[src/rtl/rr_grant_arbiter8.sv]
// rr_grant_arbiter8: round-robin owner selection for an 8-way one-hot select
// resource. The grant address and its one-hot decode are both registered.
// A grant is held until the owner raises done or drops its request. Every
// grant is followed by at least one IDLE cycle, so ownership never switches
// directly from one requester to another.
// Optional build macro: ARB_TIMEOUT_EN forces a release after MAX_HOLD grant
// cycles and reports it with a one-cycle timeout pulse.
module rr_grant_arbiter8 #(
    parameter int MAX_HOLD = 16
) (
    input  logic       clk_i,
    input  logic       reset_n_i,
    input  logic [7:0] req_i,
    input  logic       done_i,
    output logic       grant_valid_o,
    output logic [2:0] grant_addr_o,
    output logic [7:0] grant_o,
    output logic       timeout_o
);

    localparam logic [0:0] ST_IDLE  = 1'b0;
    localparam logic [0:0] ST_GRANT = 1'b1;

    logic [0:0] state_q, state_d;
    logic [2:0] last_q,  last_d;
    logic [2:0] addr_q,  addr_d;
    logic [7:0] grant_q, grant_d;
    logic [2:0] winner;
    logic       owner_rel;
    logic       force_rel;

    // Search order starts just after the last owner and wraps modulo 8.
    // The 3-bit sum wraps naturally, and k=8 comes back to last_q itself.
    always_comb begin
        winner = last_q;
        for (int k = 8; k >= 1; k--) begin
            if (req_i[last_q + 3'(k)]) winner = last_q + 3'(k);
        end
    end

    // Only the owner's request bit and done matter while a grant is held.
    assign owner_rel = done_i | ~req_i[addr_q];

`ifdef ARB_TIMEOUT_EN
    logic [7:0] hold_q, hold_d;
    logic       timeout_q, timeout_d;

    // A forced release happens only when the owner has not released on its
    // own. If done coincides with the limit, the release counts as normal.
    assign force_rel = (state_q == ST_GRANT) && !owner_rel &&
                       (hold_q == 8'(MAX_HOLD - 1));

    // Hold counter: counts GRANT cycles and clears on any release and in IDLE.
    always_comb begin
        hold_d    = 8'd0;
        timeout_d = 1'b0;
        if (state_q == ST_GRANT) begin
            if (force_rel)      timeout_d = 1'b1;
            else if (!owner_rel) hold_d   = hold_q + 8'd1;
        end
    end

    // Hold counter and timeout pulse registers.
    always_ff @(posedge clk_i or negedge reset_n_i) begin
        if (!reset_n_i) begin
            hold_q    <= 8'd0;
            timeout_q <= 1'b0;
        end else begin
            hold_q    <= hold_d;
            timeout_q <= timeout_d;
        end
    end

    assign timeout_o = timeout_q;
`else
    logic unused_max_hold;

    assign force_rel       = 1'b0;
    assign timeout_o       = 1'b0;
    assign unused_max_hold = (MAX_HOLD != 0);
`endif

    // Next-state logic: IDLE picks a winner, GRANT waits for a release.
    always_comb begin
        state_d = state_q;
        last_d  = last_q;
        addr_d  = addr_q;
        grant_d = grant_q;
        case (state_q)
            ST_IDLE: begin
                if (|req_i) begin
                    state_d = ST_GRANT;
                    addr_d  = winner;
                    grant_d = 8'd1 << winner;
                end
            end
            ST_GRANT: begin
                if (owner_rel || force_rel) begin
                    state_d = ST_IDLE;
                    last_d  = addr_q;
                    grant_d = 8'd0;
                end
            end
            default: begin
                state_d = ST_IDLE;
                grant_d = 8'd0;
            end
        endcase
    end

    // State registers. After reset, last=7 so the first search starts at 0.
    always_ff @(posedge clk_i or negedge reset_n_i) begin
        if (!reset_n_i) begin
            state_q <= ST_IDLE;
            last_q  <= 3'd7;
            addr_q  <= 3'd0;
            grant_q <= 8'd0;
        end else begin
            state_q <= state_d;
            last_q  <= last_d;
            addr_q  <= addr_d;
            grant_q <= grant_d;
        end
    end

    assign grant_valid_o = (state_q == ST_GRANT);
    assign grant_addr_o  = addr_q;
    assign grant_o       = grant_q;

endmodule

[config.mk]
export PLATFORM = asap7
export DESIGN_NAME = rr_grant_arbiter8
export DESIGN_NICKNAME = d
export VERILOG_FILES = /design/src/rtl/rr_grant_arbiter8.sv
export SDC_FILE = /design/constraint.sdc
export NUM_CORES = 1
export LEC_CHECK = 0
export BUFFER_PORTS_ARGS = -buffer_cell BUFx4_ASAP7_75t_R
export CAP_MARGIN = 20
export CORE_UTILIZATION = 50
export CORNER = BC
export DETAILED_ROUTE_END_ITERATION = 12
export MAX_ROUTING_LAYER = M5
export PLACE_DENSITY = 0.73
export SLEW_MARGIN = 0
export SYNTH_ARGS = -nofsm -noshare
export SYNTH_HDL_FRONTEND = slang
export SYNTH_SLANG_ARGS = --single-unit
export TNS_END_PERCENT = 10
[constraint.sdc]
# times in ps, capacitances in fF
create_clock -name clk_i -period 295 [get_ports clk_i]
set_input_delay 59 -clock clk_i [delete_from_list [all_inputs] [get_ports clk_i]]
set_output_delay 59 -clock clk_i [all_outputs]
set_load 2 [all_outputs]
# After elaboration in Yosys (flattened, before gate mapping)
# Cells that the tools add are included.
[word_totals] mem_count=0 ram_bits=0 regBits=15 elab_cells=58 input_bits=11 mem_bits_ro=0 latch_bits=0 output_inout_bits=13
[classes] shifts=1 magnitude_cmp=8 muxes=29 mul=0 reduce_logical=4 div=0 n_addsub=7 eq_ne=2 bitwise_logic=3
[op_table] operator="less-than comparator 3 x 4 -> 1 bit, second input constant" count=8
[op_table] operator="binary-select mux 1 bit (select 3 bit)" count=8
[op_table] operator="2-to-1 mux 3 bit" count=7
[op_table] operator="2-to-1 mux 8 bit" count=2
[op_table] operator="case mux 8 bit (2 select lines)" count=1
[op_table] operator="adder 3 bit, second input constant" count=4
[op_table] operator="2-to-1 mux 1 bit" count=10
[op_table] operator="OR reduction 8 bit" count=1
[op_table] operator="<< shifter 1 x 3 -> 8 bit, first input constant" count=1
[op_table] operator="adder 3 x 2 -> 3 bit, second input constant" count=2
[op_table] operator="AND reduction 2 bit" count=3
[op_table] operator="adder 3 x 1 -> 3 bit, second input constant" count=1
[op_table] operator="inequality test 2 x 1 -> 1 bit, second input constant" count=1
[op_table] operator="inequality test 2 bit, second input constant" count=1
[op_table] operator="NOT 1 bit" count=2
[op_table] operator="case mux 1 bit (2 select lines)" count=1
[op_table] operator="bitwise OR 1 bit" count=1

# Depth between registers and ports, before layout
# Gate-level depths: netlist of the first run.
[depth] depth_word=13 ltp_mapped=9 ltp_nobuf=8

# Worst setup path before layout of the first run
# Ideal clock, no wire load.
[synth_path] path_type="flip-flop to flip-flop" from="register last_q[1]" to="register addr_q[1], in the netlist grant_addr_o[1]" setup_slack_ps=39.7 synth_period_minus_slack_ps=255.3 path_buffers=1 t_arrival_ps=240.6 stages_incl_launch_ff=10 t_required_ps=280.3 setup_ps=14.7 path_cell_list="DFFASRHQNx1 -> BUFx3 -> NAND2x2 -> XNOR2x2 -> OR3x1 -> AND4x1 -> OA211x2 -> AO22x2 -> XNOR2x1 -> OA21x2"
[synth_between] elab_chain_len=10 word_cells_on_any_way=28 classes_between="add/sub: 7; mux: 21"
[synth_lines] item="start: declaration" line_no="25" source="logic [2:0] last_q, last_d;"
[synth_lines] item="start signal: assignment" line_no="120" source="last_q <= last_d;"
[synth_lines] item="adder 3 bit" line_no="37" source="if (req_i[last_q + 3'(k)]) winner = last_q + 3'(k);"
[synth_lines] item="binary-select mux 1 bit (select 3 bit)" line_no="37"
[synth_lines] item="2-to-1 mux 1 bit (implied by the code)" line_no="37"
[synth_lines] item="2-to-1 mux 3 bit (6 in series)" line_no="37"
[synth_lines] item="2-to-1 mux 3 bit (*)" line_no="37"
[synth_lines] item="end signal: assignment" line_no="121" source="addr_q <= addr_d;"
[synth_lines] item="end: declaration" line_no="26" source="logic [2:0] addr_q, addr_d;"
# Every way passes the cells marked *; elsewhere a longest branch is shown, timed or not. The select of a mux whose other input is x is not followed.
# A chain may end at the register's enable or synchronous reset.

# Final worst setup path of the first run
[layout_path] from="register last_q[1]" to="register grant_q[1], in the netlist grant_o[1]"
[layout_between] elab_chain_len=13 word_cells_on_any_way=31 classes_between="add/sub: 7; shift: 1; mux: 23"
[layout_lines] item="adder 3 bit" line_no="37"
[layout_lines] item="binary-select mux 1 bit (select 3 bit)" line_no="37"
[layout_lines] item="2-to-1 mux 1 bit (implied by the code)" line_no="37"
[layout_lines] item="2-to-1 mux 3 bit (6 in series)" line_no="37"
[layout_lines] item="2-to-1 mux 3 bit (*)" line_no="37"
[layout_lines] item="<< shifter 1 x 3 -> 8 bit (*)" line_no="94" source="grant_d = 8'd1 << winner;"
[layout_lines] item="2-to-1 mux 8 bit (*)" line_no="91" source="if (|req_i) begin"
[layout_lines] item="case mux 8 bit (2 select lines) (*)" line_no="89" source="case (state_q)"
[layout_lines] item="end signal: assignment" line_no="122" source="grant_q <= grant_d;"
[layout_lines] item="end: declaration" line_no="27" source="logic [7:0] grant_q, grant_d;"
# Marks and branches as above.

==> results.py, run 1 <==
metrics = {
    "synthesis": {
        "synth_top_area_share_pct": 26.21,
        "ys_seq_area_share_pct": 26.21,
        "synth_area_leaders": "DFFASRHQNx1, OA211x2, NAND2x1",
        "synth_seq_cells": 15,
        "syn_area_sq_um": 21.70,
        "synth_cells": 174,
        "synth_top_cell_by_area": "DFFASRHQNx1",
        "synth_warnings": 1,
        "avgSynthCellArea_sq_um": 0.1247,
        "synth.distinct_cells": 34,
    },
    "setup_path": {
        "path_buf_inv": 1,
        "cp.required_ps": 313,
        "crit_arrival_ps": 300,
        "cpPeakStageDelay_ps": 55,
        "crit_family": "compound AO/OA/AOI/OAI gates",
        "crit_start": "last_q[1]",
        "rr_startpoint": "last_q[1]",
        "end_kind": "register",
        "crit_chain": "BUFx3 > NAND2x2 > XNOR2x2 > OR3x1 > AND4x1 > OA211x2 > AO22x2 > XNOR2x1 > OAI22x1",
        "worst-setup-path-type": "register to register",
        "crit_fanout": 9,
        "cp-start-kind": "register",
        "slowest_stage": "DFFASRHQNx1",
    },
    "clock_tree": {
        "clock_sinks": 15,
        "cts_root_buffer": "BUFx2",
        "clk_latency_ps": 32,
        "cts_tree": "built",
        "htree_levels": 1,
        "cts_made_buffers": 3,
        "clk_path_buf_depth": 2,
        "clkSlewWorstSetupHoldPaths_ps": 21,
        "postCtsResizedCells": 0,
        "postCtsSetupBuffers": 0,
        "hold_buffers": 0,
    },
    "floorplanning": {
        "dieArea_sq_um": 73.74,
        "fp-row-count": 24,
        "core_area_sq_um": 42.34,
        "ioPinCount": 24,
        "chipWidth_microns": 8.587,
        "die_h_microns": 8.587,
        "initial_utilization_pct": 51.24,
    },
    "cells_and_area": {
        "fin_cells": 258,
        "drive_gt1_share_pct": 37.62,
        "final_nets": 222,
        "syn2layout_area_growth_pct": 20.09,
        "n_antenna_cell": 0,
        "final_cell_mix": "INVx1, BUFx4, NAND2x1",
    },
    "route": {
        "drt-initial-drc-count": 30,
        "ant_nets": 0,
        "drc": 0,
        "drt_first_pass_iters": 4,
        "viasPerCell": 6.907,
        "wl_microns": 439,
        "vias": 1782,
        "wl_per_cell_microns": 1.702,
    },
    "timing": {
        "fin_skew_ps": 2.418,
        "hold_violations": 0,
        "slew-limit-headroom_pct": 77.14,
        "worst_pin_slew_ps": 73.15,
        "rsz0062_at_grt": "no",
        "slew_viol_final": 0,
        "fmax_mhz": 3545,
        "final.setup.tns_ps": 0,
        "fin_crit_sh_pct": 95.63,
        "setup_viol": 0,
        "post-route-min-period_ps": 282.1,
    },
    "place": {
        "dp_hpwl_microns": 362.2,
        "gp_congestion": 0.5488,
        "port_buffers": 22,
        "place_inst": 254,
    },
    "global_route": {
        "grt_pass1_vias": 1616,
        "overflow": 0,
        "grt_pass1_wl_microns": 733,
        "grtUsageTotal_pct": 9.557,
        "grt_max_degree": 23,
    },
    "hold_path": {
        "min_path_type": "input port to async pin",
    },
    "job": {
        "maxCapViolations": 0,
    },
    "outcome": {
        "outcome": "completed",
    },
}
-- state kept, by name, summed over array words and instances (netlist names) --
| register | cells |
|---|---|
| grant_addr_o | 3 |
| grant_o | 8 |
| grant_valid_o | 1 |
| last_q | 3 |
-- synthesized netlist by cell type --
| cell type | instances |
|---|---|
| AND4x1 | 3 |
| BUFx2 | 4 |
| XNOR2x2 | 5 |
| OR2x2 | 5 |
| BUFx3 | 2 |
| AO221x1 | 1 |
| AOI21x1 | 1 |
| NOR3x1 | 3 |
| OAI21x1 | 3 |
| OR3x2 | 1 |
| AND2x2 | 10 |
| AO211x2 | 3 |
| AO22x1 | 3 |
| OA211x2 | 14 |
| INVx1 | 22 |
| OR3x1 | 11 |
| AOI22x1 | 2 |
| NAND3x1 | 1 |
| AOI211x1 | 1 |
| XNOR2x1 | 1 |
| OR5x1 | 1 |
| NAND2x1 | 18 |
| OR4x1 | 2 |
| NAND2x2 | 1 |
| BUFx6f | 2 |
| NOR2x1 | 3 |
| AO22x2 | 2 |
| TIELOx1 | 1 |
| AOI221x1 | 1 |
| OA21x2 | 8 |
| DFFASRHQNx1 | 15 |
| TIEHIx1 | 1 |
| OAI22x1 | 8 |
| AO21x1 | 15 |
-- cells by family after synthesis --
| logic type | after synthesis | share of synthesized area, % |
|---|---|---|
| other | 2 | 0.4032 |
| xor gates and xnor gates | 6 | 4.503 |
| and+or+nand+nor | 59 | 25.94 |
| AOI/OAI and AO/OA | 62 | 35.01 |
| buffers and inverters | 30 | 7.930 |
| DFF | 15 | 26.21 |
-- area by class of cell --
cell class              instances  area, sq um
well taps                      48        1.400
multi-input cells             127        14.20
tie cells                      16       0.6998
repair buffers                 26        2.654
clock buffers                   4       0.4520
inverters                      22       0.9623
fillers                       245        16.29
flip-flops and latches         15        5.686
-- through the flow --
step           setup WS (ps)  area (sq um)  hold slack [ps]  util (%)
3_3_place_gp           18.74         25.60            38.35     60.47
2_1_floorplan          39.66         22.31            33.21         -
3_5_place_dp           17.37         25.60            38.94     60.47
5_1_grt                6.263         26.05            25.53     61.54
6_report               12.88         26.05            26.17     61.54
4_1_cts                14.51         26.05            26.60     61.54
-- metal layers --
layer / routed length (microns) / track usage, % / share of wire (%)
M2: 168 / 15.81 / 38
M3: 228 / 15.70 / 52
M4: 29 / 2.249 / 6.6
M5: 13 / 1.552 / 3.0
M6: 0 / - / 0
M7: 0 / - / 0
-- path summary, 6_finish.rpt --
kind                            endpoint  slack, ps  cells after the start
max                           grant_o[1]         13                      9
min                        grant_valid_o         26                      1
max reg2reg                   grant_o[1]         13                      9
min reg2reg                   grant_o[1]         39                      1
max in group asynchronous      last_q[1]        246                      1
min in group clk_i            grant_o[1]         39                      1
Power of run 1 is not shown: default switching activity piles up to over one toggle a cycle in this logic, so the estimate is an artifact.
==> run 2, diff against run 1 <==
--- a/config.mk
+++ b/config.mk
@@ -5,13 +5,12 @@
 export SDC_FILE = /design/constraint.sdc
 export NUM_CORES = 1
 export LEC_CHECK = 0
-export BUFFER_PORTS_ARGS = -buffer_cell BUFx4_ASAP7_75t_R
 export CAP_MARGIN = 20
 export CORE_UTILIZATION = 50
 export CORNER = BC
 export DETAILED_ROUTE_END_ITERATION = 12
-export MAX_ROUTING_LAYER = M5
-export PLACE_DENSITY = 0.73
+export DONT_BUFFER_PORTS = 1
+export PLACE_DENSITY = 0.68
 export SLEW_MARGIN = 0
 export SYNTH_ARGS = -nofsm -noshare
 export SYNTH_HDL_FRONTEND = slang
==> results.py, run 2 (synthesized netlist as in run 1, its figures left out) <==
metrics = {
    "outcome": {
        "outcome": "completed",
    },
    "global_route": {
        "overflow": 0,
        "grt_max_degree": 23,
        "grt_pass1_vias": 1501,
        "grt_pass1_wl_microns": 670,
        "grtUsageTotal_pct": 6.821,
    },
    "setup_path": {
        "cp.depth": 9,
        "cp.required_ps": 314,
        "rr_startpoint": "last_q[0]",
        "crit_fanout": 22,
        "cpPeakStageDelay_ps": 45,
        "worst-setup-path-type": "register to register",
        "end_kind": "register",
        "crit_family": "compound AO/OA/AOI/OAI gates",
        "rrSetupSlack_ps": 17,
        "worst_r2r_path_depth": 9,
        "crit_chain": "BUFx6f > INVx1 > AO21x1 > AO22x1 > OA21x2 > AO221x1 > AO211x2 > OR4x1 > OAI22x1",
        "timing.rr.end": "grant_o[6]",
        "crit_arrival_ps": 298,
        "path_buf_inv": 2,
        "cp-start-kind": "register",
        "slowest_stage": "DFFASRHQNx1",
    },
    "clock_tree": {
        "postCtsSetupBuffers": 0,
        "hold_buffers": 0,
        "cts_root_buffer": "BUFx2",
        "htree_levels": 1,
        "clk_path_buf_depth": 2,
        "cts_tree": "built",
        "postCtsResizedCells": 0,
        "cts_made_buffers": 3,
        "clk_latency_ps": 31,
        "clock_sinks": 15,
        "clkSlewWorstSetupHoldPaths_ps": 20,
    },
    "hold_path": {
        "min_path_type": "input port to async pin",
    },
    "timing": {
        "hold_violations": 0,
        "setup_viol": 0,
        "fmax_mhz": 3593,
        "fin_skew_ps": 2.029,
        "post-route-min-period_ps": 278.4,
        "final.setup.tns_ps": 0,
        "fin_crit_sh_pct": 94.36,
        "slew-limit-headroom_pct": 76.55,
        "rsz0062_at_grt": "no",
        "slew_viol_final": 0,
        "worst_pin_slew_ps": 75.03,
    },
    "place": {
        "placed_cell_area_sq_um": 23.36,
        "dp_hpwl_microns": 349.4,
        "port_buffers": 0,
        "gp_congestion": 0.5103,
    },
    "route": {
        "drt-initial-drc-count": 42,
        "wl_per_cell_microns": 1.763,
        "viasPerCell": 6.936,
        "wl_microns": 416,
        "drc": 0,
        "ant_nets": 0,
        "vias": 1637,
        "drt_first_pass_iters": 3,
    },
    "floorplanning": {
        "fp-row-count": 24,
        "initial_utilization_pct": 51.24,
        "dieArea_sq_um": 73.74,
        "die_h_microns": 8.587,
        "core_area_sq_um": 42.34,
        "ioPinCount": 24,
        "chipWidth_microns": 8.587,
    },
    "cells_and_area": {
        "final_core_util_pct": 55.85,
        "fillCellCount": 226,
        "n_antenna_cell": 0,
        "mostFrequentLayoutCell": "INVx1",
        "largest_reg_flops": 8,
        "fin_area_sq_um": 23.65,
        "final_cell_mix": "INVx1, NAND2x1, AO21x1, DFFASRHQNx1, TIEHIx1",
        "drive_gt1_share_pct": 30.32,
        "final_nets": 200,
        "syn2layout_area_growth_pct": 9.006,
    },
    "job": {
        "maxCapViolations": 0,
    },
}
[run 2: changes by cell type in the layout (fill, tap and decap cells not counted), sizes merged]
cell	delta
BUF	-22
[run 2: worst reg2reg max path: cells and delay by family (launching register included)]
| family | cells | stage delay [ps] |
|---|---|---|
| AND/OR/NAND/NOR | 1 | 35 |
| buffers and inverters | 2 | 50 |
| AO/OA/AOI/OAI | 6 | 136 |
| flip-flops | 1 | 45 |
[run 2: cell type report]
class / instances / area, sq um / area share, %
Multi-Input combinational cell: 127 / 14.20 / 60.05
Sequential cell: 15 / 5.686 / 24.04
Tap cell: 48 / 1.400 / 5.919
Inverter: 22 / 0.9623 / 4.069
Tie cell: 16 / 0.6998 / 2.959
Timing Repair Buffer: 4 / 0.4082 / 1.726
Clock buffer: 4 / 0.2916 / 1.233
[run 2: metal layers]
metal / GRT usage [%] / vias up / routed length [microns]
M4: 2.907 / 12 / 40
M5: 1.207 / 0 / 11
M3: 14.56 / 102 / 213
M7: 0 / - / 0
M1: - / 627 / -
M6: 0 / 0 / 0
M2: 14.12 / 896 / 151
[run 2: worst max path at each step]
| stage | slack, ps | start | to |
|---|---|---|---|
| CTS | 21 | last_q[1] | grant_addr_o[1] |
| global placement | 27 | last_q[1] | grant_addr_o[1] |
| detailed placement | 23 | last_q[1] | grant_addr_o[1] |
| finish | 17 | last_q[0] | grant_o[6] |
| global route | 13 | last_q[0] | grant_o[6] |
| floorplan | 40 | last_q[1] | grant_addr_o[1] |
[run 2: metrics by stage]
step	worst slack (ps)	cells	hold slack [ps]
global placement	26.71	232	36.34
detailed placement	23.34	232	36.21
global route	12.81	236	2.172
CTS	20.54	236	2.739
floorplan	39.66	188	33.21
finish	16.64	236	3.284
Power of run 2 is left out for the same reason.
==> run 3, diff against run 2 <==
--- a/config.mk
+++ b/config.mk
@@ -5,12 +5,14 @@
 export SDC_FILE = /design/constraint.sdc
 export NUM_CORES = 1
 export LEC_CHECK = 0
+export BUFFER_PORTS_ARGS = -buffer_cell BUFx4_ASAP7_75t_R
 export CAP_MARGIN = 20
+export CORE_ASPECT_RATIO = 1.1
 export CORE_UTILIZATION = 50
 export CORNER = BC
+export CTS_CLUSTER_SIZE = 40
 export DETAILED_ROUTE_END_ITERATION = 12
-export DONT_BUFFER_PORTS = 1
-export PLACE_DENSITY = 0.68
+export PLACE_DENSITY = 0.73
 export SLEW_MARGIN = 0
 export SYNTH_ARGS = -nofsm -noshare
 export SYNTH_HDL_FRONTEND = slang
==> results.py, run 3 (synthesized netlist as in run 1, its figures left out) <==
metrics = {
    "outcome": {
        "outcome": "completed",
    },
    "timing": {
        "fin_skew_ps": 1.357,
        "setup_viol": 0,
        "fin_crit_sh_pct": 95.38,
        "slew_viol_final": 0,
        "worst_pin_slew_ps": 75.63,
        "hold_violations": 0,
        "rsz0062_at_grt": "no",
        "whs_ps": 27.82,
        "slew-limit-headroom_pct": 76.37,
        "post-route-min-period_ps": 281.4,
        "fmax_mhz": 3554,
        "final.setup.tns_ps": 0,
    },
    "global_route": {
        "grtUsageTotal_pct": 7.074,
        "grt_pass1_wl_microns": 672,
        "grt_pass1_vias": 1544,
        "overflow": 0,
        "grt_max_degree": 23,
    },
    "cells_and_area": {
        "n_antenna_cell": 0,
        "syn2layout_area_growth_pct": 19.62,
        "final_core_util_pct": 61.91,
        "fin_area_sq_um": 25.95,
        "final_nets": 222,
        "drive_gt1_share_pct": 37.62,
        "largest_reg_flops": 8,
        "final_cell_mix": "INVx1, BUFx4, NAND2x1",
    },
    "clock_tree": {
        "clk_latency_ps": 31,
        "clk_path_buf_depth": 2,
        "postCtsResizedCells": 0,
        "clock_sinks": 15,
        "clkSlewWorstSetupHoldPaths_ps": 19,
        "hold_buffers": 0,
        "htree_levels": 1,
        "cts_root_buffer": "BUFx2",
        "cts_made_buffers": 3,
        "cts_tree": "built",
        "postCtsSetupBuffers": 0,
    },
    "route": {
        "wl_m4_microns": 30,
        "wl_m3_microns": 216,
        "m2_length_microns": 160,
        "routed.top_layer": "M5",
        "wl_microns": 422,
        "vias": 1736,
        "viasPerCell": 6.677,
        "drc": 0,
        "drt-initial-drc-count": 20,
        "wl_per_cell_microns": 1.623,
        "drt_first_pass_iters": 4,
        "ant_nets": 0,
    },
    "setup_path": {
        "crit_fanout": 9,
        "cp-endpoint": "grant_addr_o[1]",
        "crit_chain": "BUFx3 > NAND2x2 > XNOR2x2 > OR3x1 > AND4x1 > OA211x2 > AO22x2 > XNOR2x1 > OA21x2",
        "path_buf_inv": 1,
        "timing.rr.end": "grant_addr_o[1]",
        "cp-start-kind": "register",
        "crit_family": "compound AO/OA/AOI/OAI gates",
        "rrSetupSlack_ps": 14,
        "cp.required_ps": 315,
        "end_kind": "register",
        "worst-setup-path-type": "register to register",
        "cp.depth": 9,
        "crit_arrival_ps": 302,
        "worst_r2r_path_depth": 9,
        "crit_start": "last_q[1]",
        "rr_startpoint": "last_q[1]",
        "cpPeakStageDelay_ps": 54,
        "slowest_stage": "DFFASRHQNx1",
    },
    "floorplanning": {
        "die_h_microns": 8.908,
        "chipWidth_microns": 8.280,
        "dieArea_sq_um": 73.76,
        "fp-row-count": 25,
        "core_area_sq_um": 41.92,
        "ioPinCount": 24,
        "initial_utilization_pct": 51.76,
    },
    "job": {
        "maxCapViolations": 0,
    },
    "place": {
        "placed_cell_area_sq_um": 25.66,
        "gp_congestion": 0.4877,
        "dp_hpwl_microns": 350.8,
        "port_buffers": 22,
    },
    "hold_path": {
        "min_path_type": "input port to async pin",
    },
}
[run 3: cell types whose count changed in the layout (fill, tap and decap cells not counted)]
| cell | before | now |
|---|---|---|
| BUFx4 | 0 | 22 |
[run 3: per-stage QoR]
step,std cells,setup WS (ps)
after floorplan,188,39.66
after global placement,256,18.77
after detailed placement,256,17.25
after CTS,260,15.40
after global routing,260,9.448
final,260,13.62
[run 3: layer usage]
metal,GRT usage [%],vias to the layer above
M4,2.151,19
M6,0,0
M7,0,-
M1,-,672
M2,15.24,952
M3,14.94,93
M5,1.786,0
[run 3: final cells by class]
class                      instances  area [sq um]
fill                             236         15.97
multi-input combinational        127         14.20
sequential                        15         5.686
timing repair buffer              26         2.654
tap                               50         1.458
inverter                          22        0.9623
tie                               16        0.6998
clock buffer                       4        0.2916
[run 3: how the worst min path moves through the flow]
stage | cells after the start | slack (ps) | end
detailed placement | 1 | 39 | grant_o[4]
finish | 1 | 28 | grant_valid_o
global placement | 1 | 38 | grant_o[7]
floorplan | 0 | 33 | last_q[0]
CTS | 1 | 28 | grant_valid_o
global route | 1 | 27 | grant_addr_o[1]
Power of run 3 is left out for the same reason.
